This design was run with modified .lib files in place of the original ASAP7 PDK's. Gate delays, capacitances and power were changed (see the excerpt below), so these are not the results of the original ASAP7. The PDK's .lef, .gds and wire RC files are unchanged.

--- src/rtl/mips_multicycle_ctrl.sv ---
// mips_multicycle_ctrl
//   Control FSM for a multicycle MIPS datapath. It steps the shared PC, IR,
//   register file, ALU and block memory through fetch, decode, execute,
//   memory and writeback for R-type, lw, sw and beq instructions.
//   It handshakes with block memory through MemReady. It raises sticky flags
//   for undecodable opcodes and for memory accesses that time out.
//
//   Optional feature: define MCTRL_JUMP_EN to decode opcode 2 (j) into the
//   JUMP state. When the macro is undefined, opcode 2 is treated as illegal.
//
// Parameters
//   MEM_TIMEOUT  maximum wait cycles per memory access (0 disables timeout)
//   CNT_W        wait-counter width, 2**CNT_W > MEM_TIMEOUT
//
// Ports
//   CLK          rising-edge clock
//   Reset        asynchronous active-low reset
//   Opcode       IR[31:26], used only in DECODE and MEMADR
//   MemReady     memory completes the requested access this cycle
//   PCWrite .. RegDst, PCSource, ALUOp, ALUSrcB   datapath controls
//   State        current state encoding (debug)
//   IllegalOp    sticky flag for an undecodable opcode
//   MemError     sticky flag for a memory timeout or a corrupted state
module mips_multicycle_ctrl #(
  parameter int MEM_TIMEOUT = 16,
  parameter int CNT_W       = 5
) (
  input  logic       CLK,
  input  logic       Reset,
  input  logic [5:0] Opcode,
  input  logic       MemReady,
  output logic       PCWrite,
  output logic       PCWriteCond,
  output logic       IorD,
  output logic       MemRead,
  output logic       MemWrite,
  output logic       MemtoReg,
  output logic       IRWrite,
  output logic       ALUSrcA,
  output logic       RegWrite,
  output logic       RegDst,
  output logic [1:0] PCSource,
  output logic [1:0] ALUOp,
  output logic [1:0] ALUSrcB,
  output logic [3:0] State,
  output logic       IllegalOp,
  output logic       MemError
);

  localparam logic [3:0] S_IDLE   = 4'd0;
  localparam logic [3:0] S_FETCH  = 4'd1;
  localparam logic [3:0] S_DECODE = 4'd2;
  localparam logic [3:0] S_MEMADR = 4'd3;
  localparam logic [3:0] S_MEMRD  = 4'd4;
  localparam logic [3:0] S_MEMWB  = 4'd5;
  localparam logic [3:0] S_MEMWR  = 4'd6;
  localparam logic [3:0] S_EXEC   = 4'd7;
  localparam logic [3:0] S_RWB    = 4'd8;
  localparam logic [3:0] S_BRANCH = 4'd9;
  localparam logic [3:0] S_JUMP   = 4'd10;
  localparam logic [3:0] S_HALT   = 4'd15;

  localparam logic [5:0] OP_RTYPE = 6'd0;
  localparam logic [5:0] OP_J     = 6'd2;
  localparam logic [5:0] OP_BEQ   = 6'd4;
  localparam logic [5:0] OP_LW    = 6'd35;
  localparam logic [5:0] OP_SW    = 6'd43;

  // The last wait cycle of an access: a still-missing MemReady here abandons it.
  localparam logic [CNT_W-1:0] C_CNT_LAST =
    (MEM_TIMEOUT > 0) ? CNT_W'(MEM_TIMEOUT - 1) : '0;

  logic [3:0]       r_state;
  logic [3:0]       w_next;
  logic [CNT_W-1:0] r_cnt;
  logic             w_isWait;
  logic             w_setIll;
  logic             w_setMemErr;

  // Next-state logic. A memory timeout overrides the normal transition,
  // but a MemReady on the final wait cycle still completes the access.
  always_comb begin
    w_next      = r_state;
    w_isWait    = 1'b0;
    w_setIll    = 1'b0;
    w_setMemErr = 1'b0;
    case (r_state)
      S_IDLE:   w_next = S_FETCH;
      S_FETCH: begin
        w_isWait = 1'b1;
        if (MemReady) w_next = S_DECODE;
      end
      S_DECODE: begin
        case (Opcode)
          OP_RTYPE:     w_next = S_EXEC;
          OP_LW, OP_SW: w_next = S_MEMADR;
          OP_BEQ:       w_next = S_BRANCH;
`ifdef MCTRL_JUMP_EN
          OP_J:         w_next = S_JUMP;
`endif
          default: begin
            // The PC has already advanced, so the bad instruction is skipped.
            w_setIll = 1'b1;
            w_next   = S_FETCH;
          end
        endcase
      end
      S_MEMADR: w_next = (Opcode == OP_LW) ? S_MEMRD : S_MEMWR;
      S_MEMRD: begin
        w_isWait = 1'b1;
        if (MemReady) w_next = S_MEMWB;
      end
      S_MEMWB:  w_next = S_FETCH;
      S_MEMWR: begin
        w_isWait = 1'b1;
        if (MemReady) w_next = S_FETCH;
      end
      S_EXEC:   w_next = S_RWB;
      S_RWB:    w_next = S_FETCH;
      S_BRANCH: w_next = S_FETCH;
`ifdef MCTRL_JUMP_EN
      S_JUMP:   w_next = S_FETCH;
`endif
      S_HALT:   w_next = S_HALT;
      default: begin
        w_next      = S_HALT;
        w_setMemErr = 1'b1;
      end
    endcase
    if ((MEM_TIMEOUT > 0) && w_isWait && !MemReady && (r_cnt == C_CNT_LAST)) begin
      w_next      = S_HALT;
      w_setMemErr = 1'b1;
    end
  end

  // State, wait counter and sticky flags. Any state change clears the
  // counter. This covers every entry into FETCH, MEMRD and MEMWR.
  always_ff @(posedge CLK or negedge Reset) begin
    if (!Reset) begin
      r_state   <= S_IDLE;
      r_cnt     <= '0;
      IllegalOp <= 1'b0;
      MemError  <= 1'b0;
    end else begin
      r_state <= w_next;
      if (w_next != r_state) r_cnt <= '0;
      else if (w_isWait)     r_cnt <= r_cnt + CNT_W'(1);
      if (w_setIll)    IllegalOp <= 1'b1;
      if (w_setMemErr) MemError  <= 1'b1;
    end
  end

  // Moore output decode. In FETCH, IRWrite and PCWrite follow MemReady so
  // that the IR and PC update only on the cycle the fetch completes.
  always_comb begin
    PCWrite     = 1'b0;
    PCWriteCond = 1'b0;
    IorD        = 1'b0;
    MemRead     = 1'b0;
    MemWrite    = 1'b0;
    MemtoReg    = 1'b0;
    IRWrite     = 1'b0;
    ALUSrcA     = 1'b0;
    RegWrite    = 1'b0;
    RegDst      = 1'b0;
    PCSource    = 2'b00;
    ALUOp       = 2'b00;
    ALUSrcB     = 2'b00;
    case (r_state)
      S_FETCH: begin
        MemRead = 1'b1;
        ALUSrcB = 2'b01;
        IRWrite = MemReady;
        PCWrite = MemReady;
      end
      S_DECODE: ALUSrcB = 2'b11;
      S_MEMADR: begin
        ALUSrcA = 1'b1;
        ALUSrcB = 2'b10;
      end
      S_MEMRD: begin
        MemRead = 1'b1;
        IorD    = 1'b1;
      end
      S_MEMWB: begin
        RegWrite = 1'b1;
        MemtoReg = 1'b1;
      end
      S_MEMWR: begin
        MemWrite = 1'b1;
        IorD     = 1'b1;
      end
      S_EXEC: begin
        ALUSrcA = 1'b1;
        ALUOp   = 2'b10;
      end
      S_RWB: begin
        RegWrite = 1'b1;
        RegDst   = 1'b1;
      end
      S_BRANCH: begin
        ALUSrcA     = 1'b1;
        ALUOp       = 2'b01;
        PCWriteCond = 1'b1;
        PCSource    = 2'b01;
      end
`ifdef MCTRL_JUMP_EN
      S_JUMP: begin
        PCWrite  = 1'b1;
        PCSource = 2'b10;
      end
`endif
      default: ;
    endcase
  end

  assign State = r_state;

endmodule

--- config.mk ---
export PLATFORM = asap7
export DESIGN_NAME = mips_multicycle_ctrl
export DESIGN_NICKNAME = d
export VERILOG_FILES = /design/src/rtl/mips_multicycle_ctrl.sv
export SDC_FILE = /design/constraint.sdc
export NUM_CORES = 1
export LEC_CHECK = 0
export ABC_CLOCK_PERIOD_IN_PS = 458
export BC_NLDM_LIB_FILES = /design/modified/asap7sc7p5t_AO_RVT_FF_nldm_211120.lib /design/modified/asap7sc7p5t_INVBUF_RVT_FF_nldm_220122.lib /design/modified/asap7sc7p5t_OA_RVT_FF_nldm_211120.lib /design/modified/asap7sc7p5t_SIMPLE_RVT_FF_nldm_211120.lib /design/modified/asap7sc7p5t_SEQ_RVT_FF_nldm_220123.lib
export BUFFER_PORTS_ARGS = -buffer_cell BUFx2_ASAP7_75t_R
export CAP_MARGIN = 40
export CORE_MARGIN = 3
export CORE_UTILIZATION = 30
export CORNER = BC
export DETAILED_ROUTE_END_ITERATION = 16
export PLACE_DENSITY = 0.61
export SYNTH_ARGS = -nofsm -noshare
export SYNTH_HDL_FRONTEND = slang
export SYNTH_SLANG_ARGS = --single-unit
--- constraint.sdc ---
# times in ps, capacitances in fF
create_clock -name CLK -period 458 [get_ports CLK]
set_input_delay 91.6 -clock CLK [delete_from_list [all_inputs] [get_ports CLK]]
set_output_delay 91.6 -clock CLK [all_outputs]
set_load 2 [all_outputs]
--- asap7_excerpts/config.mk ---
# From asap7/config.mk (excerpt)
# The design's config.mk overrides what is set with ?=.
export DONT_USE_CELLS          = *x1p*_ASAP7* *xp*_ASAP7*
export DONT_USE_CELLS          += SDF* ICG*
export IO_PLACER_H             ?= M4
export IO_PLACER_V             ?= M5
export MIN_ROUTING_LAYER       ?= M2
export MIN_CLK_ROUTING_LAYER   ?= M4
export MAX_ROUTING_LAYER       ?= M7
--- asap7_excerpts/tech.lef ---
# From asap7/lef/asap7_tech_1x_201209.lef (excerpt)
LAYER M1
  TYPE ROUTING ;
  DIRECTION VERTICAL ;
  PITCH 0.036 ;
  WIDTH 0.018 ;
END M1
LAYER M2
  TYPE ROUTING ;
  DIRECTION HORIZONTAL ;
  WIDTH 0.018 ;
  PITCH 0.045 0.036 ;
END M2
LAYER M3
  TYPE ROUTING ;
  DIRECTION VERTICAL ;
  PITCH 0.036 ;
  WIDTH 0.018 ;
END M3
LAYER M4
  TYPE ROUTING ;
  DIRECTION HORIZONTAL ;
  PITCH 0.048 ;
  WIDTH 0.024 ;
END M4
LAYER M5
  TYPE ROUTING ;
  DIRECTION VERTICAL ;
  PITCH 0.048 ;
  WIDTH 0.024 ;
END M5
LAYER M6
  TYPE ROUTING ;
  DIRECTION HORIZONTAL ;
  PITCH 0.064 ;
  WIDTH 0.032 ;
END M6
LAYER M7
  TYPE ROUTING ;
  DIRECTION VERTICAL ;
  PITCH 0.064 ;
  WIDTH 0.032 ;
  TYPE ROUTING ;
  DIRECTION VERTICAL ;
END M7
# From asap7/lef/asap7sc7p5t_28_R_1x_220121a.lef (excerpt)
SITE asap7sc7p5t
  CLASS CORE ;
  SIZE 0.054 BY 0.270 ;
END asap7sc7p5t
--- asap7_excerpts/setRC.tcl ---
# From asap7/setRC.tcl (excerpt)
# Resistance in kohm and capacitance in fF, per um of wire. Final timing uses extracted values instead.
set_layer_rc -layer M2 -resistance 4.62311E-02 -capacitance 1.84542E-01
set_layer_rc -layer M3 -resistance 3.63251E-02 -capacitance 1.53955E-01
set_layer_rc -layer M4 -resistance 2.03083E-02 -capacitance 1.89434E-01
set_layer_rc -layer M5 -resistance 1.93005E-02 -capacitance 1.71593E-01
set_layer_rc -layer M6 -resistance 1.18619E-02 -capacitance 1.76146E-01
set_layer_rc -layer M7 -resistance 1.25311E-02 -capacitance 1.47030E-01
set_wire_rc -signal -resistance 3.23151E-02 -capacitance 1.73323E-01
set_wire_rc -clock -resistance 5.13971E-02 -capacitance 1.44549E-01
--- asap7_excerpts/modified/cells.lib ---
/* modified .lib (not the original values) */
/* An excerpt, not the whole library; the values are the modified ones that the flow read. Cells:
   for some kinds of gate, the type with the most instances after synthesis. Some cells of the worst
   setup path after synthesis are included. Delay tables are given for some arcs of that path, cut
   to the rows and columns near its slews and loads. Where several tables fit an arc's edges, the
   slowest sets its delay; tables that set no delay on this path are left out. Further tables are
   examples, with their first few index points only. All files have the units and conditions of the
   first. Everything else is left out. */
/* /design/modified/asap7sc7p5t_AO_RVT_FF_nldm_211120.lib (modified) */
library (asap7sc7p5t_AO_RVT_FF_nldm_211120) {
  delay_model : table_lookup;
  capacitive_load_unit (1,ff);
  leakage_power_unit : "1pW";
  time_unit : "1ps";
  voltage_unit : "1V";
  nom_voltage : 0.77;
  lu_table_template (delay_template_7x7_x1) {
    variable_1 : input_net_transition;
    variable_2 : total_output_net_capacitance;
  }
  cell (AO21x1_ASAP7_75t_R) {
    area : 0.08748;
    leakage_power () {
      value : 40.1874;
    }
    pin (Y) {
      direction : output;
      function : "(A1 * A2) + (B)";
      max_capacitance : 46.08;
      timing () {
        related_pin : "A1";
        timing_sense : positive_unate;
        timing_type : combinational;
        cell_rise (delay_template_7x7_x1) {
          index_1 ("5, 10, 20");
          index_2 ("0.72, 1.44, 2.88");
          values ( \
            "17.1046, 20.2601, 25.912", \
            "18.3226, 21.4831, 27.1275", \
            "20.339, 23.5574, 29.2619" \
          );
        }
      }
    }
    pin (A1) {
      direction : input;
      capacitance : 0.874211;
    }
    pin (A2) {
      direction : input;
      capacitance : 0.894184;
    }
    pin (B) {
      direction : input;
      capacitance : 0.894593;
    }
  }
}
/* /design/modified/asap7sc7p5t_INVBUF_RVT_FF_nldm_220122.lib (modified) */
library (asap7sc7p5t_INVBUF_RVT_FF_nldm_211120) {
  lu_table_template (delay_template_7x7_x1) {
    variable_1 : input_net_transition;
    variable_2 : total_output_net_capacitance;
  }
  cell (BUFx2_ASAP7_75t_R) {
    area : 0.0729;
    leakage_power () {
      value : 88.7182;
    }
    pin (Y) {
      direction : output;
      function : "A";
      max_capacitance : 92.16;
      timing () {
        related_pin : "A";
        timing_sense : positive_unate;
        timing_type : combinational;
        cell_rise (delay_template_7x7_x1) {
          index_1 ("5, 10");
          index_2 ("1.44, 2.88, 5.76");
          values ( \
            "11.4214, 13.4798, 17.1297", \
            "12.7938, 14.8469, 18.4991" \
          );
        }
      }
    }
    pin (A) {
      direction : input;
      capacitance : 0.669369;
    }
  }
  cell (INVx1_ASAP7_75t_R) {
    area : 0.04374;
    leakage_power () {
      value : 32.6162;
    }
    pin (Y) {
      direction : output;
      function : "!A";
      max_capacitance : 46.08;
      timing () {
        related_pin : "A";
        timing_sense : negative_unate;
        timing_type : combinational;
        cell_rise (delay_template_7x7_x1) {
          index_1 ("5, 10");
          index_2 ("0.72, 1.44");
          values ( \
            "6.43508, 8.88193", \
            "8.26634, 10.9655" \
          );
        }
      }
    }
    pin (A) {
      direction : input;
      capacitance : 0.895668;
    }
  }
}
/* /design/modified/asap7sc7p5t_OA_RVT_FF_nldm_211120.lib (modified) */
library (asap7sc7p5t_OA_RVT_FF_nldm_211120) {
  lu_table_template (delay_template_7x7_x1) {
    variable_1 : input_net_transition;
    variable_2 : total_output_net_capacitance;
  }
  cell (OAI21x1_ASAP7_75t_R) {
    area : 0.11664;
    leakage_power () {
      value : 63.1865;
    }
    pin (Y) {
      direction : output;
      function : "(!A1 * !A2) + (!B)";
      max_capacitance : 46.08;
      timing () {
        related_pin : "A1";
        timing_sense : negative_unate;
        timing_type : combinational;
        cell_rise (delay_template_7x7_x1) {
          index_1 ("5, 10, 20");
          index_2 ("0.72, 1.44");
          values ( \
            "6.78545, 8.49064", \
            "8.12527, 9.80371", \
            "10.3613, 12.4373" \
          );
        }
      }
    }
    pin (A1) {
      direction : input;
      capacitance : 1.40031;
    }
    pin (A2) {
      direction : input;
      capacitance : 1.21918;
    }
    pin (B) {
      direction : input;
      capacitance : 1.55815;
    }
  }
}
/* /design/modified/asap7sc7p5t_SIMPLE_RVT_FF_nldm_211120.lib (modified) */
library (asap7sc7p5t_SIMPLE_RVT_FF_nldm_250407) {
  lu_table_template (delay_template_7x7) {
    variable_1 : input_net_transition;
    variable_2 : total_output_net_capacitance;
  }
  power_lut_template (power_template_7x7) {
    variable_1 : input_transition_time;
    variable_2 : total_output_net_capacitance;
  }
  cell (AND2x2_ASAP7_75t_R) {
    area : 0.08748;
    cell_leakage_power : 95.959;
    leakage_power () {
      value : 95.959;
    }
    pin (Y) {
      direction : output;
      function : "(A * B)";
      max_capacitance : 92.16;
      internal_power () {
        related_pin : "B";
        rise_power (power_template_7x7) {
          index_1 ("5, 10");
          index_2 ("1.44, 2.88");
          values ( \
            "0.479303, 0.495309", \
            "0.472056, 0.486046" \
          );
        }
      }
    }
    pin (A) {
      direction : input;
      capacitance : 0.656011;
    }
    pin (B) {
      direction : input;
      capacitance : 0.669333;
    }
  }
  cell (AND4x2_ASAP7_75t_R) {
    area : 0.11664;
    pin (Y) {
      direction : output;
      function : "(A * B * C * D)";
      max_capacitance : 92.16;
      timing () {
        related_pin : "B";
        timing_sense : positive_unate;
        timing_type : combinational;
        cell_rise (delay_template_7x7) {
          index_1 ("40, 80");
          index_2 ("1.44, 2.88");
          values ( \
            "30.2003, 33.3614", \
            "35.5534, 38.7435" \
          );
        }
      }
    }
    pin (A) {
      direction : input;
      capacitance : 0.761944;
    }
    pin (B) {
      direction : input;
      capacitance : 0.711825;
    }
    pin (C) {
      direction : input;
      capacitance : 0.709186;
    }
    pin (D) {
      direction : input;
      capacitance : 0.729754;
    }
  }
  cell (NAND2x1_ASAP7_75t_R) {
    area : 0.08748;
    cell_leakage_power : 47.4648;
    leakage_power () {
      value : 47.4648;
    }
    pin (Y) {
      direction : output;
      function : "(!A) + (!B)";
      max_capacitance : 46.08;
      timing () {
        related_pin : "B";
        timing_sense : negative_unate;
        timing_type : combinational;
        cell_rise (delay_template_7x7) {
          index_1 ("10, 20, 40, 80");
          index_2 ("0.72, 1.44");
          values ( \
            "7.41368, 9.42057", \
            "9.54389, 12.198", \
            "12.6632, 16.1405", \
            "17.3371, 21.9157" \
          );
        }
      }
    }
    pin (A) {
      direction : input;
      capacitance : 1.34872;
    }
    pin (B) {
      direction : input;
      capacitance : 1.35069;
    }
  }
  cell (NOR2x1_ASAP7_75t_R) {
    area : 0.08748;
    cell_leakage_power : 35.7809;
    leakage_power () {
      value : 35.7809;
    }
    pin (Y) {
      direction : output;
      function : "(!A * !B)";
      max_capacitance : 46.08;
      timing () {
        related_pin : "A";
        timing_sense : negative_unate;
        timing_type : combinational;
        cell_rise (delay_template_7x7) {
          index_1 ("5, 10");
          index_2 ("0.72, 1.44");
          values ( \
            "8.10003, 10.3552", \
            "9.55497, 11.8821" \
          );
        }
      }
    }
    pin (A) {
      direction : input;
      capacitance : 1.27464;
    }
    pin (B) {
      direction : input;
      capacitance : 1.2919;
    }
  }
  cell (OR3x4_ASAP7_75t_R) {
    area : 0.13122;
    pin (Y) {
      direction : output;
      function : "(A) + (B) + (C)";
      max_capacitance : 184.32;
      timing () {
        related_pin : "C";
        timing_sense : positive_unate;
        timing_type : combinational;
        cell_rise (delay_template_7x7) {
          index_1 ("5, 10, 20");
          index_2 ("2.88, 5.76, 11.52");
          values ( \
            "23.04, 26.6494, 32.8764", \
            "25.3336, 28.9417, 35.1811", \
            "29.8123, 33.3798, 39.5883" \
          );
        }
      }
    }
    pin (A) {
      direction : input;
      capacitance : 0.844237;
    }
    pin (B) {
      direction : input;
      capacitance : 0.79117;
    }
    pin (C) {
      direction : input;
      capacitance : 0.828533;
    }
  }
  cell (OR5x1_ASAP7_75t_R) {
    area : 0.11664;
    cell_leakage_power : 50.8215;
    leakage_power () {
      value : 50.8215;
    }
    pin (Y) {
      direction : output;
      function : "(A) + (B) + (C) + (D) + (E)";
      max_capacitance : 46.08;
      timing () {
        related_pin : "E";
        timing_sense : positive_unate;
        timing_type : combinational;
        cell_fall (delay_template_7x7) {
          index_1 ("5, 10, 20, 40");
          index_2 ("0.72, 1.44, 2.88, 5.76");
          values ( \
            "45.372, 49.9441, 57.3624, 69.6037", \
            "46.5752, 51.136, 58.57, 70.8021", \
            "48.6696, 53.2339, 60.6576, 72.8713", \
            "52.0934, 56.6791, 64.1104, 76.3697" \
          );
        }
      }
    }
    pin (A) {
      direction : input;
      capacitance : 0.731869;
    }
    pin (B) {
      direction : input;
      capacitance : 0.673997;
    }
    pin (C) {
      direction : input;
      capacitance : 0.671411;
    }
    pin (D) {
      direction : input;
      capacitance : 0.671935;
    }
    pin (E) {
      direction : input;
      capacitance : 0.724527;
    }
  }
  cell (TIEHIx1_ASAP7_75t_R) {
    area : 0.04374;
    cell_leakage_power : 0.78701;
    leakage_power () {
      value : 0.78701;
    }
    pin (H) {
      direction : output;
      function : "1";
    }
  }
  cell (XNOR2x1_ASAP7_75t_R) {
    area : 0.17496;
    pin (Y) {
      direction : output;
      function : "(A * B) + (!A * !B)";
      max_capacitance : 46.08;
      timing () {
        related_pin : "B";
        timing_sense : positive_unate;
        timing_type : combinational;
        when : "A";
        cell_rise (delay_template_7x7) {
          index_1 ("10, 20");
          index_2 ("2.88, 5.76");
          values ( \
            "27.3814, 33.5145", \
            "29.8934, 36.0397" \
          );
        }
      }
    }
    pin (A) {
      direction : input;
      capacitance : 1.89978;
    }
    pin (B) {
      direction : input;
      capacitance : 1.92014;
    }
  }
  cell (XNOR2x2_ASAP7_75t_R) {
    area : 0.16038;
    cell_leakage_power : 149.734;
    leakage_power () {
      value : 149.734;
    }
    pin (Y) {
      direction : output;
      function : "(A * B) + (!A * !B)";
      max_capacitance : 92.16;
      internal_power () {
        related_pin : "B";
        rise_power (power_template_7x7) {
          index_1 ("5, 10");
          index_2 ("1.44, 2.88");
          values ( \
            "0.98657, 1.00214", \
            "0.977145, 0.991783" \
          );
        }
      }
    }
    pin (A) {
      direction : input;
      capacitance : 1.22293;
    }
    pin (B) {
      direction : input;
      capacitance : 1.1462;
    }
  }
}
/* /design/modified/asap7sc7p5t_SEQ_RVT_FF_nldm_220123.lib (modified) */
library (asap7sc7p5t_SEQ_RVT_FF_nldm_220123) {
  lu_table_template (delay_template_7x7) {
    variable_1 : input_net_transition;
    variable_2 : total_output_net_capacitance;
  }
  power_lut_template (passive_power_template_7x1) {
    variable_1 : input_transition_time;
  }
  cell (DFFASRHQNx1_ASAP7_75t_R) {
    area : 0.37908;
    leakage_power () {
      value : 137.283;
    }
    pin (QN) {
      direction : output;
      function : "IQN";
      max_capacitance : 46.08;
      timing () {
        related_pin : "CLK";
        timing_sense : non_unate;
        timing_type : rising_edge;
        cell_rise (delay_template_7x7) {
          index_1 ("5, 10, 20");
          index_2 ("0.72, 1.44, 2.88");
          values ( \
            "32.1412, 35.2139, 40.2857", \
            "33.4593, 36.5409, 41.6151", \
            "35.8151, 38.897, 43.9708" \
          );
        }
      }
    }
    pin (CLK) {
      direction : input;
      capacitance : 0.689318;
      internal_power () {
        when : "(!D * !RESETN * !SETN * !QN)";
        rise_power (passive_power_template_7x1) {
          index_1 ("5, 10, 20");
          values ( \
            "0.2676, 0.263728, 0.259978" \
          );
        }
      }
    }
    pin (D) {
      direction : input;
      capacitance : 0.854098;
    }
    pin (RESETN) {
      direction : input;
      capacitance : 1.09999;
    }
    pin (SETN) {
      direction : input;
      capacitance : 1.59531;
    }
    ff (IQN,IQNN) {
      clear : "!SETN";
      clocked_on : "CLK";
      next_state : "!D";
      preset : "!RESETN";
    }
  }
}
Results with the modified .lib:
**Use of the excerpt's cells after synthesis**

Instances and area:

| library cell | count | total area (um^2) |
|---|---|---|
| DFFASRHQNx1 | 11 | 4.170 |
| BUFx2 | 9 | 0.656 |
| INVx1 | 9 | 0.394 |
| AND2x2 | 8 | 0.700 |
| AO21x1 | 6 | 0.525 |
| XNOR2x2 | 5 | 0.802 |
| NOR2x1 | 5 | 0.437 |
| AND4x2 | 4 | 0.467 |
| OAI21x1 | 4 | 0.467 |
| OR5x1 | 4 | 0.467 |
| NAND2x1 | 3 | 0.262 |
| XNOR2x1 | 1 | 0.175 |
| OR3x4 | 1 | 0.131 |
| TIEHIx1 | 1 | 0.044 |
| types not in the excerpt (23) | 43 | 5.147 |
| all cells | 114 | 14.842 |

**Worst setup path after synthesis, arc by arc**

No wires, ideal clock.

- Path kind: input-to-reg
- Input arrival: 91.6 ps

Arcs:

| library cell | pins | edge in and out | slew at the input (ps) | output load (fF) | cell delay (ps) |
|---|---|---|---|---|---|
| OR5x1 | E->Y | fall->fall | 0.0 | 3.37 | 58.3 |
| OR5x1 | E->Y | fall->fall | 36.0 | 1.35 | 55.4 |
| NAND2x1 | B->Y | fall->rise | 21.6 | 0.81 | 10.1 |
| OR3x4 | C->Y | rise->rise | 11.9 | 2.76 | 26.0 |
| XNOR2x1 | B->Y | rise->rise | 13.8 | 3.56 | 29.8 |
| AND4x2 | B->Y | rise->rise | 41.5 | 0.85 | 29.1 |

- Data arrival time: 300.4 ps
- Required time: 445.0 ps
- Slack: 144.6 ps

Results with the modified .lib:
==> key figures <==
Status
  • Status: complete, no violations

CTS
  • Count of hold-fix buffers inserted at cts: 0
  • Clock transition at the registers of the reported paths: approximately 16 ps
  • Worst skew pair latency: between 20 and 30 ps
  • Cts repair resizes: 0
  • CTS tree: built
  • Max clock buf depth: 2
  • Cts bufs inserted: 3
  • Clock root cell: BUFx2
  • H-tree depth: 1
  • Clock sinks: 11
  • Setup bufs post-CTS: 0

Floorplan
  • Die area: 170 um2
  • Die height: between 10 and 15 um
  • Core area: 47.0 um2
  • Io pins: 31
  • Die X: approximately 13 um
  • Initial core utilization: 31.6%
  • Rows: 25

Power
  • Worst ir drop on vdd: 0.854 mV
  • Int Pwr: ~0.000036 W
  • Clk pwr share: between 50% and 60%
  • Combinational Power Share: 10.6%
  • Power density cells: between 2000 and 3000 nW/um2
  • Switching Share: ~34%
  • Leakage Power: about 9.5 nW
  • Seq pwr share: roughly 34%
  • NetSw: roughly 0.000019 W

Setup path
  • Slowest-stage cell, CP: DFFASRHQNx1
  • Critical-path cell list: INVx6 -> OR3x1 -> AOI211x1 -> OR3x4 -> XNOR2x1 -> AND4x2
  • Crit-path max cell delay: 74 ps
  • Worst EP arrival: roughly 330 ps
  • Critical path class: reg -> reg
  • Critical path required time: 474 ps
  • Worst Path Max Fanout: 13
  • CP endpoint kind: flop
  • Setup crit start kind: flop

Yosys
  • Syn_area_per_cell: 0.130 um2
  • Post-synth cell types: 37
  • Synth warn: 1
  • Gate Count Post-Synth: about 110
  • Seq/Total Area, Yosys: ~28%
  • Post-Syn Area: between 10 and 15 um2
  • Flops & latches, synth: 11

Routing
  • Drt wl/cell: about 1.9 um
  • Post-Route WL: about 370 um
  • 1st-pass router iterations: 2
  • DRT iter0 DRCs: 18
  • DR vias: roughly 1200
  • Post-route ant nets: 0
  • Vias/cell: between 5 and 6
  • DRC violations left: 0

GRT
  • Total GRT Usage: between 2 and 3%
  • Vias in the first global route: between 1000 and 1500
  • Largest net degree at the start of global routing: 18
  • Global route total overflow: 0
  • First-pass GRT wire length: slightly below 600 um

Timing
  • Max Clock Freq: between 3000 and 4000 MHz
  • Measured slew at the worst slew-check pin: roughly 99 ps
  • Slew Viols, Final: 0
  • Clock Skews: approximately 1.9 ps
  • Final min period: 316 ps
  • Hold Violations, Final: 0
  • Setup_tns: 0 ps
  • Max_slew headroom: just under 70%
  • # setup viols final: 0
  • RSZ-0062 raised after global routing: false
  • Final period utilization: between 60% and 70%

Worst hold path
  • Class of the tightest hold or removal check: reg -> reg

Final layout
  • Fin nets: ~160
  • Share of layout cells above drive strength 1: between 40% and 50%
  • Diode count: 0
  • Final instance area: ~18 um2
  • P&R area growth vs syn: 24.6%

Placed design
  • Gpl congestion: 0.475
  • DP HPWL: between 300 and 400 um
  • Area post-placement: roughly 18 um2
  • PortBufs: 29

Flow run
  • Number of max-cap violations: 0
-- critical path: cells and delay by family (launching register included) --
family | cells | cell delay (ps)
AOI/OAI and AO/OA | 1 | 32
xor gates and xnor gates | 1 | 28
buffers and inverters | 1 | 27
DFF | 1 | 74
and+or+nand+nor | 3 | 136
-- power by group through the flow --
stage / Clock [W] / Sequential (W) / Combinational (W)
floorplan: 0 / 0.0000194 / 0.00000222
global placement: 0 / 0.0000194 / 0.00000577
detailed placement: 0 / 0.0000194 / 0.00000581
CTS: 0.0000309 / 0.0000188 / 0.00000581
global route: 0.0000324 / 0.0000188 / 0.00000618
finish: 0.0000304 / 0.0000188 / 0.00000584
-- placed cells by master (no fill, tap or decap), types with 2 or more instances in the layout --
cell and n:
AND2x2 8, OR3x2 2, DFFASRHQNx1 11, NAND2x1 3, AO21x1 6, OR5x1 4
XNOR2x2 5, INVx1 9, TIEHIx1 11, AND4x2 4, AND3x1 6, OAI21x1 4
OA21x2 2, NAND2x2 2, AND4x1 3, NOR2x1 5, BUFx2 32, AO221x1 2
OR2x2 2, AOI211x1 3, OR4x1 3, OR3x1 4, OA211x2 2
-- state kept, by name, indices dropped and copies added (netlist names) --
register and count:
State 4, r_cnt 5, IllegalOp 1, MemError 1
-- per-stage QoR --
step	instances	util (%)	setup WS, ps	total power (W)	hold WS (ps)
finish	198	39.3	142	0.0000551	56.7
global route	198	39.3	134	0.0000574	58.7
CTS	198	39.3	144	0.0000556	57.3
detailed placement	194	38.6	122	0.0000252	57.6
global placement	194	38.6	123	0.0000251	57.5
floorplan	124	-	145	0.0000216	57.3
-- kinds of logic after synthesis --
kind of cell	after synthesis	share of synthesized area, %
flip-flops	11	28.1
other	2	0.589
buffers and inverters	21	9.14
AO/OA/AOI/OAI	23	20.4
AND/OR/NAND/NOR	50	34.1
XOR/XNOR	7	7.66
-- synthesized netlist by cell type --
cell type	n	share of area (%)
DFFASRHQNx1	11	28
BUFx2	9	4.4
INVx1	9	2.7
AND2x2	8	4.7
AND3x1	6	3.5
AO21x1	6	3.5
NOR2x1	5	2.9
XNOR2x2	5	5.4
AND4x2	4	3.1
OAI21x1	4	3.1
OR3x1	4	2.4
OR5x1	4	3.1
AND4x1	3	2.1
AOI211x1	3	3.5
NAND2x1	3	1.8
OR4x1	3	2.1
AO221x1	2	2.0
NAND2x2	2	2.0
OA211x2	2	1.6
OA21x2	2	1.4
OR2x2	2	1.2
OR3x2	2	1.4
AND5x1	1	0.79
AO211x2	1	1.6
AO31x2	1	1.6
AO32x1	1	0.79
AOI221x1	1	1.4
BUFx4f	1	0.79
INVx3	1	0.49
INVx6	1	0.79
NAND3x1	1	1.1
NOR3x1	1	1.1
OR3x4	1	0.88
TIEHIx1	1	0.29
TIELOx1	1	0.29
XNOR2x1	1	1.2
XOR2x2	1	1.1
-- routing by layer --
layer  track usage [%]  routed length (um)  part of all wire (%)
M2                4.69                 119                    32
M3                6.31                 203                    55
M4                1.16                  20                   5.4
M5                1.18                  29                   7.8
M6                   0                   0                     0
M7                   0                   0                     0
-- final cells by class --
cell class,instances,area (um2)
flip-flops and latches,11,4.17
well taps,50,1.46
clock buffers,4,0.321
fillers,257,28.5
repair buffers,30,2.20
inverters,11,0.583
multi-input cells,80,9.23
tie cells,12,0.525
-- path summary, 6_finish.rpt --
check / depth (start not counted) / start / endpoint / slack (ps)
min reg2reg: 2 / MemError / MemError / 57
max reg2reg: 6 / State[3] / r_cnt[0] / 142
min: 2 / MemError / MemError / 57
max: 6 / State[3] / r_cnt[0] / 142
max in group asynchronous: 1 / Reset / State[0] / 382
min in group asynchronous: 1 / Reset / r_cnt[3] / 68
(Power assumes the default switching activity.)
